$ cat src/rtl/dsp_rdata_ordered_channel.sv
// dsp_rdata_ordered_channel: returns R beats from SLV_AMT slave ports to one master port,
// strictly in AR issue order, using an internal queue of target slave IDs plus per-slave FWFT FIFOs.
`default_nettype none

module dsp_rdata_ordered_channel #(
  parameter int SLV_AMT         = 2,
  parameter int DATA_WIDTH      = 32,
  parameter int TRANS_MST_ID_W  = 5,
  parameter int RESP_W          = 2,
  parameter int DSP_RDATA_DEPTH = 16,
  parameter int MAX_OUTSTANDING = 8,
  parameter int SLV_ID_W        = (SLV_AMT > 1) ? $clog2(SLV_AMT) : 1,
  parameter int OST_W           = $clog2(MAX_OUTSTANDING + 1)
) (
  input  logic                                ACLK_i,
  input  logic                                ARESETn_i,
  input  logic                                ar_push_i,
  input  logic [SLV_ID_W-1:0]                 ar_slv_id_i,
  output logic                                ar_ready_o,
  input  logic [TRANS_MST_ID_W*SLV_AMT-1:0]   sa_RID_i,
  input  logic [DATA_WIDTH*SLV_AMT-1:0]       sa_RDATA_i,
  input  logic [RESP_W*SLV_AMT-1:0]           sa_RRESP_i,
  input  logic [SLV_AMT-1:0]                  sa_RLAST_i,
  input  logic [SLV_AMT-1:0]                  sa_RVALID_i,
  output logic [SLV_AMT-1:0]                  sa_RREADY_o,
  input  logic                                m_RREADY_i,
  output logic [TRANS_MST_ID_W-1:0]           m_RID_o,
  output logic [DATA_WIDTH-1:0]               m_RDATA_o,
  output logic [RESP_W-1:0]                   m_RRESP_o,
  output logic                                m_RLAST_o,
  output logic                                m_RVALID_o,
  output logic [OST_W-1:0]                    outstanding_o,
  output logic                                err_illegal_id_o
);

  localparam int FIFO_AW = $clog2(DSP_RDATA_DEPTH);
  localparam int Q_AW    = $clog2(MAX_OUTSTANDING);
  localparam int BEAT_W  = TRANS_MST_ID_W + DATA_WIDTH + RESP_W + 1;
  localparam logic [SLV_ID_W:0] SLV_AMT_C = (SLV_ID_W + 1)'(SLV_AMT);

  logic [BEAT_W-1:0]   fifo_dout [SLV_AMT];
  logic [SLV_AMT-1:0]  fifo_empty;
  logic [SLV_ID_W-1:0] head;
  logic [BEAT_W-1:0]   head_beat;
  logic                m_hs;
  logic                q_push;
  logic                q_pop;
  logic                q_full;
  logic                q_empty;
  logic                id_legal;
  logic [Q_AW:0]       q_wr;
  logic [Q_AW:0]       q_rd;
  logic [SLV_ID_W-1:0] q_mem [MAX_OUTSTANDING];
  logic [OST_W-1:0]    ost;
  logic                err;

  // Per-slave first-word-fall-through FIFOs; beat packed as {rid, rdata, rresp, rlast}.
  for (genvar s = 0; s < SLV_AMT; s++) begin : g_fifo
    logic [BEAT_W-1:0]  mem [DSP_RDATA_DEPTH];
    logic [FIFO_AW:0]   wr_ptr;
    logic [FIFO_AW:0]   rd_ptr;
    logic               full;
    logic               wr_en;
    logic               rd_en;
    logic [BEAT_W-1:0]  beat_in;

    assign beat_in = {sa_RID_i[s*TRANS_MST_ID_W +: TRANS_MST_ID_W],
                      sa_RDATA_i[s*DATA_WIDTH +: DATA_WIDTH],
                      sa_RRESP_i[s*RESP_W +: RESP_W],
                      sa_RLAST_i[s]};
    assign full  = (wr_ptr[FIFO_AW] != rd_ptr[FIFO_AW]) &&
                   (wr_ptr[FIFO_AW-1:0] == rd_ptr[FIFO_AW-1:0]);
    assign wr_en = sa_RVALID_i[s] & ~full;
    assign rd_en = m_hs & (head == SLV_ID_W'(s));

    assign sa_RREADY_o[s] = ~full;
    assign fifo_empty[s]  = (wr_ptr == rd_ptr);
    assign fifo_dout[s]   = mem[rd_ptr[FIFO_AW-1:0]];

    always_ff @(posedge ACLK_i) begin
      if (wr_en) mem[wr_ptr[FIFO_AW-1:0]] <= beat_in;
    end

    always_ff @(posedge ACLK_i or negedge ARESETn_i) begin
      if (!ARESETn_i) begin
        wr_ptr <= '0;
        rd_ptr <= '0;
      end else begin
        if (wr_en) wr_ptr <= wr_ptr + 1'b1;
        if (rd_en) rd_ptr <= rd_ptr + 1'b1;
      end
    end
  end

  assign q_empty  = (q_wr == q_rd);
  assign q_full   = (q_wr[Q_AW] != q_rd[Q_AW]) && (q_wr[Q_AW-1:0] == q_rd[Q_AW-1:0]);
  assign id_legal = ({1'b0, ar_slv_id_i} < SLV_AMT_C);

  if (SLV_AMT == 1) begin : g_head_const
    assign head = '0;
  end else begin : g_head_queue
    assign head = q_mem[q_rd[Q_AW-1:0]];
  end

  assign m_RVALID_o = ~q_empty & ~fifo_empty[head];
  assign head_beat  = fifo_dout[head];
  assign m_hs       = m_RVALID_o & m_RREADY_i;
  assign q_pop      = m_hs & head_beat[0];
  // A push at full still lands when the head burst retires in the same cycle: the slot is freed.
  assign q_push     = ar_push_i & id_legal & (~q_full | q_pop);

  assign ar_ready_o       = ~q_full;
  assign outstanding_o    = ost;
  assign err_illegal_id_o = err;

  always_comb begin
    {m_RID_o, m_RDATA_o, m_RRESP_o, m_RLAST_o} = '0;
    if (m_RVALID_o) {m_RID_o, m_RDATA_o, m_RRESP_o, m_RLAST_o} = head_beat;
  end

  always_ff @(posedge ACLK_i) begin
    if (q_push) q_mem[q_wr[Q_AW-1:0]] <= ar_slv_id_i;
  end

  always_ff @(posedge ACLK_i or negedge ARESETn_i) begin
    if (!ARESETn_i) begin
      q_wr <= '0;
      q_rd <= '0;
      ost  <= '0;
      err  <= 1'b0;
    end else begin
      if (q_push) q_wr <= q_wr + 1'b1;
      if (q_pop)  q_rd <= q_rd + 1'b1;
      if (q_push && !q_pop)      ost <= ost + 1'b1;
      else if (!q_push && q_pop) ost <= ost - 1'b1;
      if (ar_push_i && !id_legal) err <= 1'b1;
    end
  end

endmodule

`default_nettype wire

$ cat config.mk
export PLATFORM = asap7
export DESIGN_NAME = dsp_rdata_ordered_channel
export DESIGN_NICKNAME = d
export VERILOG_FILES = /design/src/rtl/dsp_rdata_ordered_channel.sv
export SDC_FILE = /design/constraint.sdc
export NUM_CORES = 1
export LEC_CHECK = 0
export BUFFER_PORTS_ARGS = -buffer_cell BUFx2_ASAP7_75t_R
export CAP_MARGIN = 30
export CORE_MARGIN = 2
export CORE_UTILIZATION = 55
export CORNER = TC
export CTS_CLUSTER_SIZE = 20
export DETAILED_ROUTE_END_ITERATION = 12
export GPL_ROUTABILITY_DRIVEN = 0
export PLACE_DENSITY = 0.8
export SETUP_SLACK_MARGIN = 10.0
export SLEW_MARGIN = 20
export SYNTH_ARGS = -nofsm -noshare
export SYNTH_HDL_FRONTEND = slang
export SYNTH_SLANG_ARGS = --single-unit
$ cat constraint.sdc
# times in ps, capacitances in fF
create_clock -name ACLK_i -period 560 [get_ports ACLK_i]
set_input_delay 0 -clock ACLK_i [delete_from_list [all_inputs] [get_ports ACLK_i]]
set_output_delay 0 -clock ACLK_i [all_outputs]
set_load 1 [all_outputs]
# Yosys cells after proc, flatten, opt, wreduce, memory -nomap -nowiden
# Memories as Yosys holds them, arrays and structs flattened.
# Cells that the tools add are included.
[classes]
n_bitwise = 16
eq_ne = 9
mux = 17
order_cmp = 2
n_reduce_logical = 8
add_sub_neg = 8
[ops]
columns = ["cell", "n"]
rows = [
  ["2-to-1 mux 40 bit", 3],
  ["2-to-1 mux 32 bit", 1],
  ["adder 5 x 1 -> 5 bit, second input constant", 4],
  ["adder 4 x 1 -> 4 bit, second input constant", 3],
  ["equality test 4 bit", 3],
  ["equality test 5 bit", 2],
  ["2-to-1 mux 1 bit", 9],
  ["AND 1 bit", 8],
  ["2-to-1 mux 4 bit", 2],
  ["NOT 1 bit", 6],
  ["logical AND 1 bit", 5],
  ["2-to-1 mux 5 bit", 1],
  ["subtractor 4 x 1 -> 4 bit, second input constant", 1],
  ["equality test 3 bit", 1],
  ["inequality test 1 bit", 3],
  [">= comparator 2 bit, second input constant", 1],
  ["logical NOT 1 bit", 2],
  ["less-than comparator 1 x 2 -> 1 bit, second input constant", 1],
  ["2-to-1 mux 2 bit", 1],
  ["NOT 1 -> 2 bit", 1],
  ["nonzero test 2 bit", 1],
  ["OR 1 bit", 1],
]
[word_totals]
ff_bits = 32
n_memories = 3
mem_bits_rw = 1288
in_bits = 87
wordCells = 70
[memory_table]
columns = ["memory", "words", "word_bits", "read_ports", "rd_ports_with_merged_regs", "wr", "line_no", "text"]
rows = [
  ["g_fifo[0].mem", 16, 40, 1, 0, 1, "59", "logic [BEAT_W-1:0] mem [DSP_RDATA_DEPTH];"],
  ["g_fifo[1].mem", 16, 40, 1, 0, 1, "59", ""],
  ["q_mem", 8, 1, 1, 0, 1, "53", "logic [SLV_ID_W-1:0] q_mem [MAX_OUTSTANDING];"],
]

# Depth between registers and ports, before layout
# Gate-level depths: netlist (run 1).
[logic_depth]
ltp_word = 13
ltp_mapped = 14
ltp_nobuf = 12

# Least setup slack after synthesis (run 1)
# OpenSTA, ideal clock, no wires.
[synth_path]
path_type = "register to register"
startpoint = "reg q_rd[2]"
endpoint = "reg ost[2], in the netlist outstanding_o[2]"
stages_incl_launch_ff = 14
path_buffers = 1
synth_period_minus_slack_ps = 429.2
slack_ps = 130.8
arrival_ps = 410.3
cell_sequence = "DFFASRHQNx1 BUFx6f NAND2x1 OA211x2 OR3x1 NAND2x1 AO211x2 OA21x2 INVx1 FAx1 INVx1 OA211x2 AO21x1 XNOR2x2"
[synth_between]
elab_chain_len = 12
word_cells_on_any_way = 24
classes_between = "2 x eq/ne; 6 x mux; 9 x bitwise; 6 x reduce/logical; 1 x memory"
[synth_rtl]
columns = ["item", "line_no", "text"]
rows = [
  ["start: declaration", "52", "logic [Q_AW:0] q_rd;"],
  ["start signal: assignment", "133", "if (q_pop) q_rd <= q_rd + 1'b1;"],
  ["memory (8 x 1 bit)", "-", ""],
  ["2-to-1 mux 1 bit (not written as such) (2 in series)", "105", "assign m_RVALID_o = ~q_empty & ~fifo_empty[head];"],
  ["NOT 1 bit", "105", ""],
  ["AND 1 bit", "105", ""],
  ["AND 1 bit", "107", "assign m_hs = m_RVALID_o & m_RREADY_i;"],
  ["AND 1 bit", "108", "assign q_pop = m_hs & head_beat[0];"],
  ["OR 1 bit", "110", "assign q_push = ar_push_i & id_legal & (~q_full | q_pop);"],
  ["AND 1 bit", "110", ""],
  ["logical NOT 1 bit", "135", "else if (!q_push && q_pop) ost <= ost - 1'b1;"],
  ["logical AND 1 bit", "135", ""],
  ["nonzero test 2 bit (no source line)", "-", ""],
  ["end signal: assignment", "134", "if (q_push && !q_pop) ost <= ost + 1'b1;"],
  ["end signal: assignment", "135", ""],
  ["end: declaration", "54", "logic [OST_W-1:0] ost;"],
]
# Parallel ways exist; a longest one is shown, timed or not. The select of a mux whose other input is x is not followed.
# A chain may end at the register's enable or synchronous reset.

# Worst setup path after layout (run 1)
[layout_path]
startpoint = "reg g_fifo[1].rd_ptr[1]"
endpoint = "out m_RDATA_o[19]"
[layout_between]
elab_chain_len = 6
word_cells_on_any_way = 10
classes_between = "1 x eq/ne; 6 x mux; 2 x bitwise; 1 x memory"
[layout_rtl]
columns = ["item", "line_no", "text"]
rows = [
  ["start: declaration", "61", "logic [FIFO_AW:0] rd_ptr;"],
  ["start signal: assignment", "90", "if (rd_en) rd_ptr <= rd_ptr + 1'b1;"],
  ["parallel branches: the longest is 5 deep, another holds memory (16 x 40 bit)", "-", ""],
  ["2-to-1 mux 32 bit (*)", "118", "if (m_RVALID_o) {m_RID_o, m_RDATA_o, m_RRESP_o, m_RLAST_o} = head_beat;"],
  ["end: declaration", "28", "output logic [DATA_WIDTH-1:0] m_RDATA_o,"],
]
# Mark *: on every way between the ends. The select of a mux whose other input is x is not followed.

==> impl_metrics.py, run 1 <==
metrics = {
    "floorplanning": {
        "row_count": 149,
        "initial_utilization_pct": 55.3,
        "die_x_um": 44.4,
        "io_pins": 136,
        "core_um2": 1620,
        "die_h_um": 44.4,
        "die_area_um2": 1970,
    },
    "sta": {
        "timing.hold.ws_ps": 8.96,
        "setup_violations": 31,
        "clock_skew_ps": 12.6,
        "rsz0062_at_grt": "yes",
        "maxSlewViolCount": 112,
        "fmax_ghz": 1.53,
        "setup_slack_ps": -93.1,
        "finalHoldViolCount": 0,
        "relSlewSlack_pct": -44.3,
        "fin_crit_ps": 653,
        "worst_pin_slew_ps": 462,
        "finalCritPeriodShare_pct": 117,
    },
    "detailed_routing": {
        "wirelength_um": 19600,
        "avgViaCountPerCell": 7.89,
        "m4_length_um": 2240,
        "highest_layer": "M6",
        "dr.pass1.iters": 4,
        "routedWlPerCell_um": 2.48,
        "drtIter0Drc": 1661,
        "route.detailed.drc": 0,
        "dr_wl_m3_um": 9780,
        "ant_nets": 0,
        "wl_m2_um": 7150,
        "via_count": 62300,
    },
    "power": {
        "peakVddDrop_uv": 7540,
        "p_per_area_nw_per_um2": 17600,
        "leakage_uw": 0.754,
    },
    "placement": {
        "dp_hpwl_um": 11200,
        "dp_worst_setup_slack_ps": 82.0,
        "portBuffers": 134,
    },
    "synth": {
        "ys_seq_area_share_pct": 43.2,
        "ys_async_sr_fraction_pct": 2.42,
        "synth_area_leaders": "DFFHQNx1, AO21x1, NOR2x1",
        "synth.avg_cell_area_um2": 0.124,
        "synth.most_common_cell": "DFFHQNx1",
        "synth_cell_types": 35,
        "ys_seq_elements": 1320,
        "yosys_most_used_dff": "DFFHQNx1",
        "netlist_top_cells_count": "DFFHQNx1, AO21x1, NOR2x1",
        "synth_top_area_share_pct": 41.9,
        "synth_area_um2": 897,
        "synthCells": 7237,
        "synth_top_area_cell": "DFFHQNx1",
        "yosys_warnings": 1,
    },
    "setup_path": {
        "cp.required_ps": 560,
        "worstPathArrival_ps": 653,
        "worstReg2RegStart": "g_fifo[1].rd_ptr[0]",
        "r2r_slack_ps": 69,
        "cp-endpoint": "m_RDATA_o[19]",
        "cp_cell_sequence": "BUFx16f -> OA211x2 -> OR3x1 -> AND3x1 -> OR3x1 -> AND3x1 -> BUFx2",
        "worstReg2RegEnd": "g_fifo[1].mem[0][24]",
        "cp-start-kind": "register",
        "worst_setup_path_end_kind": "output pin",
        "crit_slowest_cell": "OA211x2",
        "crit_path_start": "g_fifo[1].rd_ptr[1]",
        "reg2reg_depth": 10,
        "max_stage_delay_ps": 141,
        "crit_fanout": 148,
        "path_class": "reg -> out",
    },
    "cells_and_area": {
        "drive_gt1_share_pct": 23.4,
        "final-seq-area_um2": 388,
        "antenna_cells": 0,
        "final_nets": 7587,
        "multiInputGateArea_um2": 432,
        "fillers": 7847,
        "area_delta_synth_final_pct": 6.57,
        "postLayoutCoreUtil_pct": 58.9,
    },
    "grt": {
        "grt_use_total_pct": 11.4,
        "grt_max_degree": 146,
        "overflow": 0,
        "first_global_vias": 54500,
        "grt_pass1_wl_um": 29400,
    },
    "clock_tree": {
        "cts.clk_slew.worst_paths_ps": 19,
        "cts_root_buffer": "BUFx8",
        "cts_tree": "done",
        "clock-sinks": 1320,
        "numCtsBuffers": 76,
        "insertion_delay_ps": 113,
        "htreeDepth": 3,
        "cts.path.max_buffers": 3,
    },
    "outcome": {
        "status": "complete, but fails checks",
        "violations": "max-slew violations, negative setup slack",
    },
    "run": {
        "maxCapViolCount": 0,
    },
    "worst_hold_path": {
        "hp-class": "in -> reg",
    },
}
## through the flow
step | power [uW] | area [um^2] | TNS (ps) | std cells
6_report | 16800 | 956 | -1667 | 7891
5_1_grt | 17300 | 956 | -1274 | 7891
4_1_cts | 16600 | 950 | 0 | 7864
3_5_place_dp | 14500 | 884 | 0 | 7253
3_3_place_gp | 14400 | 884 | 0 | 7253
2_1_floorplan | 13500 | 899 | 0 | 7268
## logic make-up after synthesis
group | count (synthesis) | synth area share, %
AO/OA/AOI/OAI | 2019 | 22.0
flip-flops | 1320 | 43.2
AND/OR/NAND/NOR | 2597 | 25.4
XOR/XNOR | 44 | 0.786
adder cells (fa/ha/maj) | 1 | 0.0227
other | 2 | 0.00975
buffers and inverters | 1254 | 8.63
## worst max-delay path, delay by kind of cell (launching register included)
family	cells	cell delay (ps)
AO/OA/AOI/OAI	1	141
AND/OR/NAND/NOR	4	110
flip-flops	1	84
buffers and inverters	2	62
## sequential cells by signal, indices dropped and copies added, names as in the netlist
name and flops:
q_rd 4, g_fifo.rd_ptr 10, q_wr 4, g_fifo.mem 1280
q_mem 8, g_fifo.wr_ptr 10, outstanding_o 4
## report_power, final
part | switching, uW | total (uW) | internal [uW]
Sequential | 1160 | 6710 | 5550
Combinational | 3690 | 8180 | 4490
Clock | 970 | 1920 | 953
Total | 5830 | 16800 | 11000
## how the worst min path moves through the flow
stage	startpoint	end	slack (ps)	cells past startpoint
global route	sa_RID_i[8]	g_fifo[1].mem[4][38]	3	6
detailed placement	ARESETn_i	q_wr[1]	32	1
global placement	ARESETn_i	q_wr[1]	31	1
finish	sa_RID_i[8]	g_fifo[1].mem[4][38]	9	6
CTS	m_RREADY_i	outstanding_o[1]	0.6	8
floorplan	ARESETn_i	g_fifo[0].rd_ptr[0]	-21	0
## cells in the final DEF (no fill, tap or decap), types with 9 or more instances in the layout
cell type / instances
OR4x1: 9
OAI21x1: 41
AO21x1: 1276
XOR2x2: 9
DFFASRHQNx1: 32
BUFx16f: 81
AND2x2: 99
BUFx6f: 41
BUFx10: 10
XNOR2x2: 35
BUFx8: 13
AND4x1: 9
AND3x1: 228
BUFx3: 82
BUFx2: 651
OA21x2: 119
OR3x1: 373
OA211x2: 571
TIEHIx1: 32
NOR2x1: 1206
INVx1: 592
NAND2x1: 655
DFFHQNx1: 1288
## repair_timing
action                                 4_1_cts  5_1_grt
resized for setup                           18       40
endpoints found under the hold margin     1346        0
hold buffers                               510        0
gates cloned                                 1       12
setup endpoints to repair                   38       39
setup buffers                                3       12
pin swaps                                    4       20
## area by class of cell
cell class / instances / area share, %
Tie cell: 33 / 0.151
Timing Repair Buffer: 807 / 7.34
Clock buffer: 91 / 2.62
Multi-Input combinational cell: 4661 / 45.2
Clock inverter: 6 / 0.238
Inverter: 600 / 2.76
Sequential cell: 1320 / 40.5
Tap cell: 373 / 1.14
## per-layer routing
| layer | global-route usage, % | up-vias |
|---|---|---|
| M4 | 1.94 | 267 |
| M5 | 1.75 | 3 |
| M6 | 0 | 0 |
| M2 | 27.1 | 33900 |
| M3 | 24.4 | 3908 |
| M7 | 0 | - |
| M1 | - | 24200 |
Note: power is estimated with default switching activity, not from simulation.
==> inputs of run 2 (changes only) <==
--- a/config.mk
+++ b/config.mk
@@ -5,6 +5,7 @@
 export SDC_FILE = /design/constraint.sdc
 export NUM_CORES = 1
 export LEC_CHECK = 0
+export ABC_AREA = 1
 export BUFFER_PORTS_ARGS = -buffer_cell BUFx2_ASAP7_75t_R
 export CAP_MARGIN = 30
 export CORE_MARGIN = 2
@@ -13,7 +14,8 @@
 export CTS_CLUSTER_SIZE = 20
 export DETAILED_ROUTE_END_ITERATION = 12
 export GPL_ROUTABILITY_DRIVEN = 0
-export PLACE_DENSITY = 0.8
+export PLACE_DENSITY = 0.82
+export RECOVER_POWER = 50
 export SETUP_SLACK_MARGIN = 10.0
 export SLEW_MARGIN = 20
 export SYNTH_ARGS = -nofsm -noshare
==> constraint.sdc (replaced) <==
# times in ps, capacitances in fF
create_clock -name ACLK_i -period 595 [get_ports ACLK_i]
set_input_delay 0 -clock ACLK_i [delete_from_list [all_inputs] [get_ports ACLK_i]]
set_output_delay 0 -clock ACLK_i [all_outputs]
set_load 1 [all_outputs]
==> run 2 against run 1 <==
Against the previous run:
- the flow finishes with violations (max-slew violations)
- sequential share of layout area rose by 2.1 points
- routed wire length increased by 3.5%
- cell count decreased by 9.8%
- flip-flop and latch count unchanged
- global-route usage up 0.84 points
- clock power fell by 7%
- design area is 4.9% lower
- register-to-register slack worse by 49 ps
- clock skew is 0.49 ps lower
- area after synthesis is 3.4% lower
- synthesized cell count shrank 11%
- hold slack better by 1.5 ps
- largest power group unchanged
==> impl_metrics.py, run 2 <==
metrics = {
    "outcome": {
        "status": "complete, but fails checks",
        "violations": "max-slew violations",
    },
    "setup_path": {
        "critPathBufInv": 4,
        "crit_slowest_cell": "DFFASRHQNx1",
        "crit_fanout": 103,
        "cp_top_family": "buffers and inverters",
        "cp_cell_sequence": "BUFx10 -> NOR2x2 -> CKINVDCx8 -> BUFx12f -> OA21x2 -> OA21x2 -> AOI221x1 -> OR3x1 -> AND3x1 -> BUFx2",
        "path_class": "reg -> out",
        "worstPathArrival_ps": 578,
        "cp.required_ps": 595,
        "path_common_cell": "OA21x2",
        "max_stage_delay_ps": 74,
        "worst_setup_path_end_kind": "output pin",
        "cp-start-kind": "register",
    },
    "floorplanning": {
        "core_um2": 1560,
        "die_h_um": 43.7,
        "initial_utilization_pct": 55.5,
        "io_pins": 136,
        "die_area_um2": 1910,
        "row_count": 146,
        "die_x_um": 43.7,
    },
    "sta": {
        "fmax_ghz": 1.73,
        "rsz0062_at_grt": "yes",
        "clock_skew_ps": 12.1,
        "timing.hold.ws_ps": 10.5,
        "finalHoldViolCount": 0,
        "maxSlewViolCount": 142,
        "setup_slack_ps": 17.2,
        "relSlewSlack_pct": -12.7,
        "setup_violations": 0,
        "finalCritPeriodShare_pct": 97.1,
        "worst_pin_slew_ps": 361,
        "fin_crit_ps": 578,
    },
    "grt": {
        "grt_use_total_pct": 12.3,
        "grt_max_degree": 132,
        "grt_pass1_wl_um": 30100,
        "overflow": 0,
        "first_global_vias": 53000,
    },
    "synth": {
        "synth_area_um2": 867,
        "synth_top_area_share_pct": 43.3,
        "yosys_warnings": 1,
        "synth_top_area_cell": "DFFHQNx1",
        "ys_seq_area_share_pct": 44.7,
        "ys_async_sr_fraction_pct": 2.42,
        "netlist_top_cells_count": "AO21x1, NOR2x1, DFFHQNx1",
        "synthCells": 6459,
        "synth.avg_cell_area_um2": 0.134,
        "synth_area_leaders": "DFFHQNx1, AO21x1, NOR2x1",
        "synth.most_common_cell": "AO21x1",
        "yosys_most_used_dff": "DFFHQNx1",
        "ys_seq_elements": 1320,
        "synth_cell_types": 45,
    },
    "placement": {
        "portBuffers": 134,
        "dp_hpwl_um": 11700,
        "dp_worst_setup_slack_ps": 81.2,
    },
    "clock_tree": {
        "cts.clk_slew.worst_paths_ps": 16,
        "htreeDepth": 3,
        "numCtsBuffers": 76,
        "clock-sinks": 1320,
        "cts_root_buffer": "BUFx8",
        "cts.path.max_buffers": 3,
        "cts_tree": "done",
        "insertion_delay_ps": 110,
    },
    "detailed_routing": {
        "highest_layer": "M6",
        "routedWlPerCell_um": 2.85,
        "wirelength_um": 20200,
        "avgViaCountPerCell": 8.44,
        "dr_wl_m3_um": 9770,
        "m4_length_um": 3070,
        "via_count": 60000,
        "dr.pass1.iters": 6,
        "route.detailed.drc": 0,
        "wl_m2_um": 7000,
        "drtIter0Drc": 1694,
        "ant_nets": 0,
    },
    "cells_and_area": {
        "final-seq-area_um2": 388,
        "antenna_cells": 0,
        "final_nets": 6816,
        "drive_gt1_share_pct": 19.8,
        "largest_reg_flops": 1280,
        "layout_commonest_cell": "AO21x1",
        "multiInputGateArea_um2": 412,
        "final_cell_mix": "AO21x1, NOR2x1, DFFHQNx1",
        "fillers": 7358,
        "postLayoutCoreUtil_pct": 58.2,
        "area_delta_synth_final_pct": 4.88,
    },
    "worst_hold_path": {
        "hp-class": "in -> reg",
    },
    "run": {
        "maxCapViolCount": 0,
    },
    "power": {
        "p_per_area_nw_per_um2": 16900,
        "peakVddDrop_uv": 6120,
        "total_power_uw": 15400,
        "leakage_uw": 0.697,
    },
}
[run 2: changes by cell type after synthesis, sizes merged, moves of 125 or more]
cell   delta
NOR2    +157
OA21    +192
NAND2   -632
OR3     -227
AND3    -125
INV     -397
AOI21   +165
AO21    +527
OA211   -510
[run 2: worst paths after layout]
check	start	endpoint	slack [ps]	cells past startpoint
max	g_fifo[0].rd_ptr[0]	m_RDATA_o[6]	17	10
min	sa_RDATA_i[39]	g_fifo[1].mem[5][10]	11	6
max reg2reg	g_fifo[0].rd_ptr[0]	g_fifo[0].mem[9][4]	20	14
min reg2reg	q_mem[3]	q_mem[3]	56	1
max in group asynchronous	ARESETn_i	g_fifo[0].wr_ptr[3]	523	8
min in group asynchronous	ARESETn_i	outstanding_o[3]	26	8
[run 2: area by class of cell]
cell class | instances | share of cell area (%)
inverter | 203 | 1.10
clock inverter | 5 | 0.133
tap | 366 | 1.17
sequential | 1320 | 42.6
tie | 33 | 0.159
timing repair buffer | 775 | 6.75
timing repair inverter | 2 | 0.0192
clock buffer | 93 | 2.76
multi-input combinational | 4317 | 45.3
[run 2: metrics by stage]
stage          TNS [ps]  instance area (um^2)  std cells
4_1_cts               0                   912       7114
5_1_grt           -3.21                   910       7114
2_1_floorplan         0                   869       6490
3_5_place_dp          0                   848       6512
6_report              0                   910       7114
3_3_place_gp          0                   848       6512
[run 2: routing by layer]
metal | GRT usage [%] | up-vias
M2 | 30.2 | 32600
M3 | 25.1 | 4711
M1 | - | 22400
M4 | 2.63 | 321
M6 | 0 | 0
M5 | 1.64 | 8
M7 | 0 | -
[run 2: logic make-up after synthesis]
family,after synthesis,share of synthesized area [%]
buffers and inverters,820,7.71
xor gates and xnor gates,43,0.799
and+or+nand+nor,1662,17.0
adders and majority gates,1,0.0235
DFF,1320,44.7
AOI/OAI and AO/OA,2611,29.8
other,2,0.0101
[run 2: power breakdown]
group / internal, uW / switching (uW) / total [uW]
clock: 891 / 900 / 1790
combinational: 3730 / 3540 / 7270
sequential: 5240 / 1060 / 6300
[run 2: worst reg2reg max path, stage delays in order (launching register included)]
cell and delay (ps):
DFFASRHQNx1 76, BUFx2 38, XOR2x2 37, NOR2x1 14
AND3x1 24, INVx3 11, NAND2x1 11, BUFx2 22
OR2x2 29, NOR2x1 21, AND3x1 32, BUFx2 122
NOR2x1 79, AO21x1 30, BUFx2 21
[run 2: what timing repair did]
action / in CTS / in global routing
setup buffers: 9 / 0
gates cloned: 2 / 0
pin swaps: 0 / 1
gates resized for setup: 1 / 15
endpoints found under the setup margin: 34 / 28
hold buffers: 493 / 0
endpoints found under the hold margin: 1348 / 0
==> inputs of run 3 (changes only) <==
--- a/config.mk
+++ b/config.mk
@@ -5,12 +5,13 @@
 export SDC_FILE = /design/constraint.sdc
 export NUM_CORES = 1
 export LEC_CHECK = 0
-export ABC_AREA = 1
+export ABC_CLOCK_PERIOD_IN_PS = 595
 export BUFFER_PORTS_ARGS = -buffer_cell BUFx2_ASAP7_75t_R
 export CAP_MARGIN = 30
 export CORE_MARGIN = 2
 export CORE_UTILIZATION = 55
 export CORNER = TC
+export CTS_BUF_LIST = BUFx8_ASAP7_75t_R
 export CTS_CLUSTER_SIZE = 20
 export DETAILED_ROUTE_END_ITERATION = 12
 export GPL_ROUTABILITY_DRIVEN = 0
==> run 3 against run 2 <==
Against the previous run:
- the flow finishes with violations (max-slew violations, negative setup slack)
- worst setup slack lost 32 ps
- non-clock buffer count shrank 25
- sequential power is essentially flat
- global-route usage shrank 0.63 points
- sequential share of layout area shrank 2.1 points
- hold slack gained 0.68 ps
- largest power group unchanged
==> impl_metrics.py, run 3 (synthesis gave the netlist of run 1 again) <==
metrics = {
    "clock_tree": {
        "cts_root_buffer": "BUFx8",
        "htreeDepth": 4,
        "insertion_delay_ps": 109,
        "cts.path.max_buffers": 3,
        "cts_tree": "done",
        "cts.clk_slew.worst_paths_ps": 16,
        "clock-sinks": 1320,
        "numCtsBuffers": 156,
    },
    "setup_path": {
        "worstPathArrival_ps": 610,
        "cp-start-kind": "register",
        "crit_cells": 7,
        "worst_setup_path_end_kind": "output pin",
        "cp.required_ps": 595,
        "cp_cell_sequence": "BUFx10 -> OA211x2 -> OR3x1 -> AND3x1 -> OR3x1 -> AND3x1 -> BUFx2",
        "max_stage_delay_ps": 113,
        "cp_top_family": "simple AND/OR/NAND/NOR gates",
        "crit_slowest_cell": "OA211x2",
        "critPathBufInv": 2,
        "path_class": "reg -> out",
        "crit_fanout": 171,
        "reg2reg_depth": 9,
    },
    "sta": {
        "worst_pin_slew_ps": 403,
        "relSlewSlack_pct": -26.0,
        "timing.hold.ws_ps": 11.2,
        "fmax_ghz": 1.64,
        "setup_violations": 10,
        "finalCritPeriodShare_pct": 102,
        "clock_skew_ps": 8.55,
        "finalHoldViolCount": 0,
        "fin_crit_ps": 610,
        "rsz0062_at_grt": "no",
        "maxSlewViolCount": 413,
        "setup_slack_ps": -14.8,
    },
    "power": {
        "peakVddDrop_uv": 8670,
        "leakage_uw": 0.742,
        "p_per_area_nw_per_um2": 16800,
    },
    "worst_hold_path": {
        "hp-class": "in -> reg",
        "whs_path_depth": 6,
    },
    "detailed_routing": {
        "drtIter0Drc": 1667,
        "wirelength_um": 19700,
        "dr.pass1.iters": 4,
        "ant_nets": 0,
        "via_count": 63000,
        "avgViaCountPerCell": 7.86,
        "route.detailed.drc": 0,
        "routedWlPerCell_um": 2.46,
    },
    "cells_and_area": {
        "layout_commonest_cell": "DFFHQNx1",
        "area_delta_synth_final_pct": 6.74,
        "finish.cell_count_without_fillers": 8009,
        "final_nets": 7610,
        "drive_gt1_share_pct": 23.9,
        "antenna_cells": 0,
        "final_cell_mix": "DFFHQNx1, AO21x1, NOR2x1",
        "largest_reg_flops": 1280,
    },
    "grt": {
        "grt_pass1_wl_um": 29800,
        "grt_max_degree": 172,
        "first_global_vias": 56400,
        "grt_use_total_pct": 11.6,
        "overflow": 0,
    },
    "outcome": {
        "status": "complete, but fails checks",
        "violations": "max-slew violations, negative setup slack",
    },
    "floorplanning": {
        "initial_utilization_pct": 55.3,
        "row_count": 149,
        "die_h_um": 44.4,
        "io_pins": 136,
        "die_area_um2": 1970,
        "die_x_um": 44.4,
        "core_um2": 1620,
    },
    "placement": {
        "dp.cells": 7231,
        "portBuffers": 134,
        "dp_hpwl_um": 11200,
    },
    "run": {
        "maxCapViolCount": 0,
    },
}
run 3: cell count changes in the layout (fill, tap and decap cells not counted), moves of 154 or more:
cell,before,now
AO21x1,1803,1276
AOI21x1,166,1
BUFx8,10,203
INVx1,186,642
NAND2x1,20,659
NOR2x1,1360,1206
OA211x2,61,571
OA21x2,311,119
OR3x1,149,376
run 3: tightest hold or removal path, cell delays in order:
cell    delay (ps)
BUFx2           16
BUFx2           18
BUFx2           19
BUFx2           18
BUFx2           31
AO21x1          29
run 3: through the flow:
stage	TNS (ps)	setup WS, ps	utilization, %	cell area [um^2]	total power, uW
floorplan	0	166	-	899	12700
global placement	0	110	54.3	881	13600
detailed placement	0	111	54.3	881	13700
CTS	0	10.2	58.9	956	15900
global route	0	4.77	59.0	958	16500
finish	-70.3	-14.8	59.0	958	16100
run 3: worst paths after layout:
path / startpoint / end / slack [ps]
worst min-delay path: sa_RID_i[5] / g_fifo[1].mem[10][35] / 11
min in group asynchronous: ARESETn_i / q_wr[2] / 27
worst max-delay path: g_fifo[0].rd_ptr[1] / m_RDATA_o[16] / -15
worst max register to register: g_fifo[1].wr_ptr[2] / g_fifo[1].mem[11][14] / 17
max in group asynchronous: ARESETn_i / g_fifo[1].wr_ptr[2] / 522
worst min register to register: g_fifo[0].mem[15][37] / g_fifo[0].mem[15][37] / 66
run 3: final cells by class:
type / count / area (um^2)
multi-input combinational: 4661 / 432
sequential: 1320 / 388
clock inverter: 69 / 3.44
timing repair buffer: 750 / 60.2
clock buffer: 203 / 35.5
fill: 7891 / 665
tap: 373 / 10.9
tie: 33 / 1.44
inverter: 600 / 26.4
run 3: report_power, final:
part	switching [uW]	internal [uW]	total, uW
combinational	3500	4140	7640
sequential	1100	5220	6330
clock	936	1170	2110
total	5540	10500	16100
run 3: repair_timing:
item	in CTS	in global routing
cloned	0	4
resized for setup	2	10
endpoints found under the setup margin	3	24
hold buffers	491	0
endpoints found under the hold margin	1345	0
setup buffers	0	5
pin swaps	2	4
run 3: routing by layer:
metal	share of wire, %	wire length, um	GRT usage, %
M4	13	2570	2.44
M3	50	9760	24.7
M5	3.1	606	2.54
M7	0	0	0
M6	0.0051	1	0
M2	34	6770	26.7
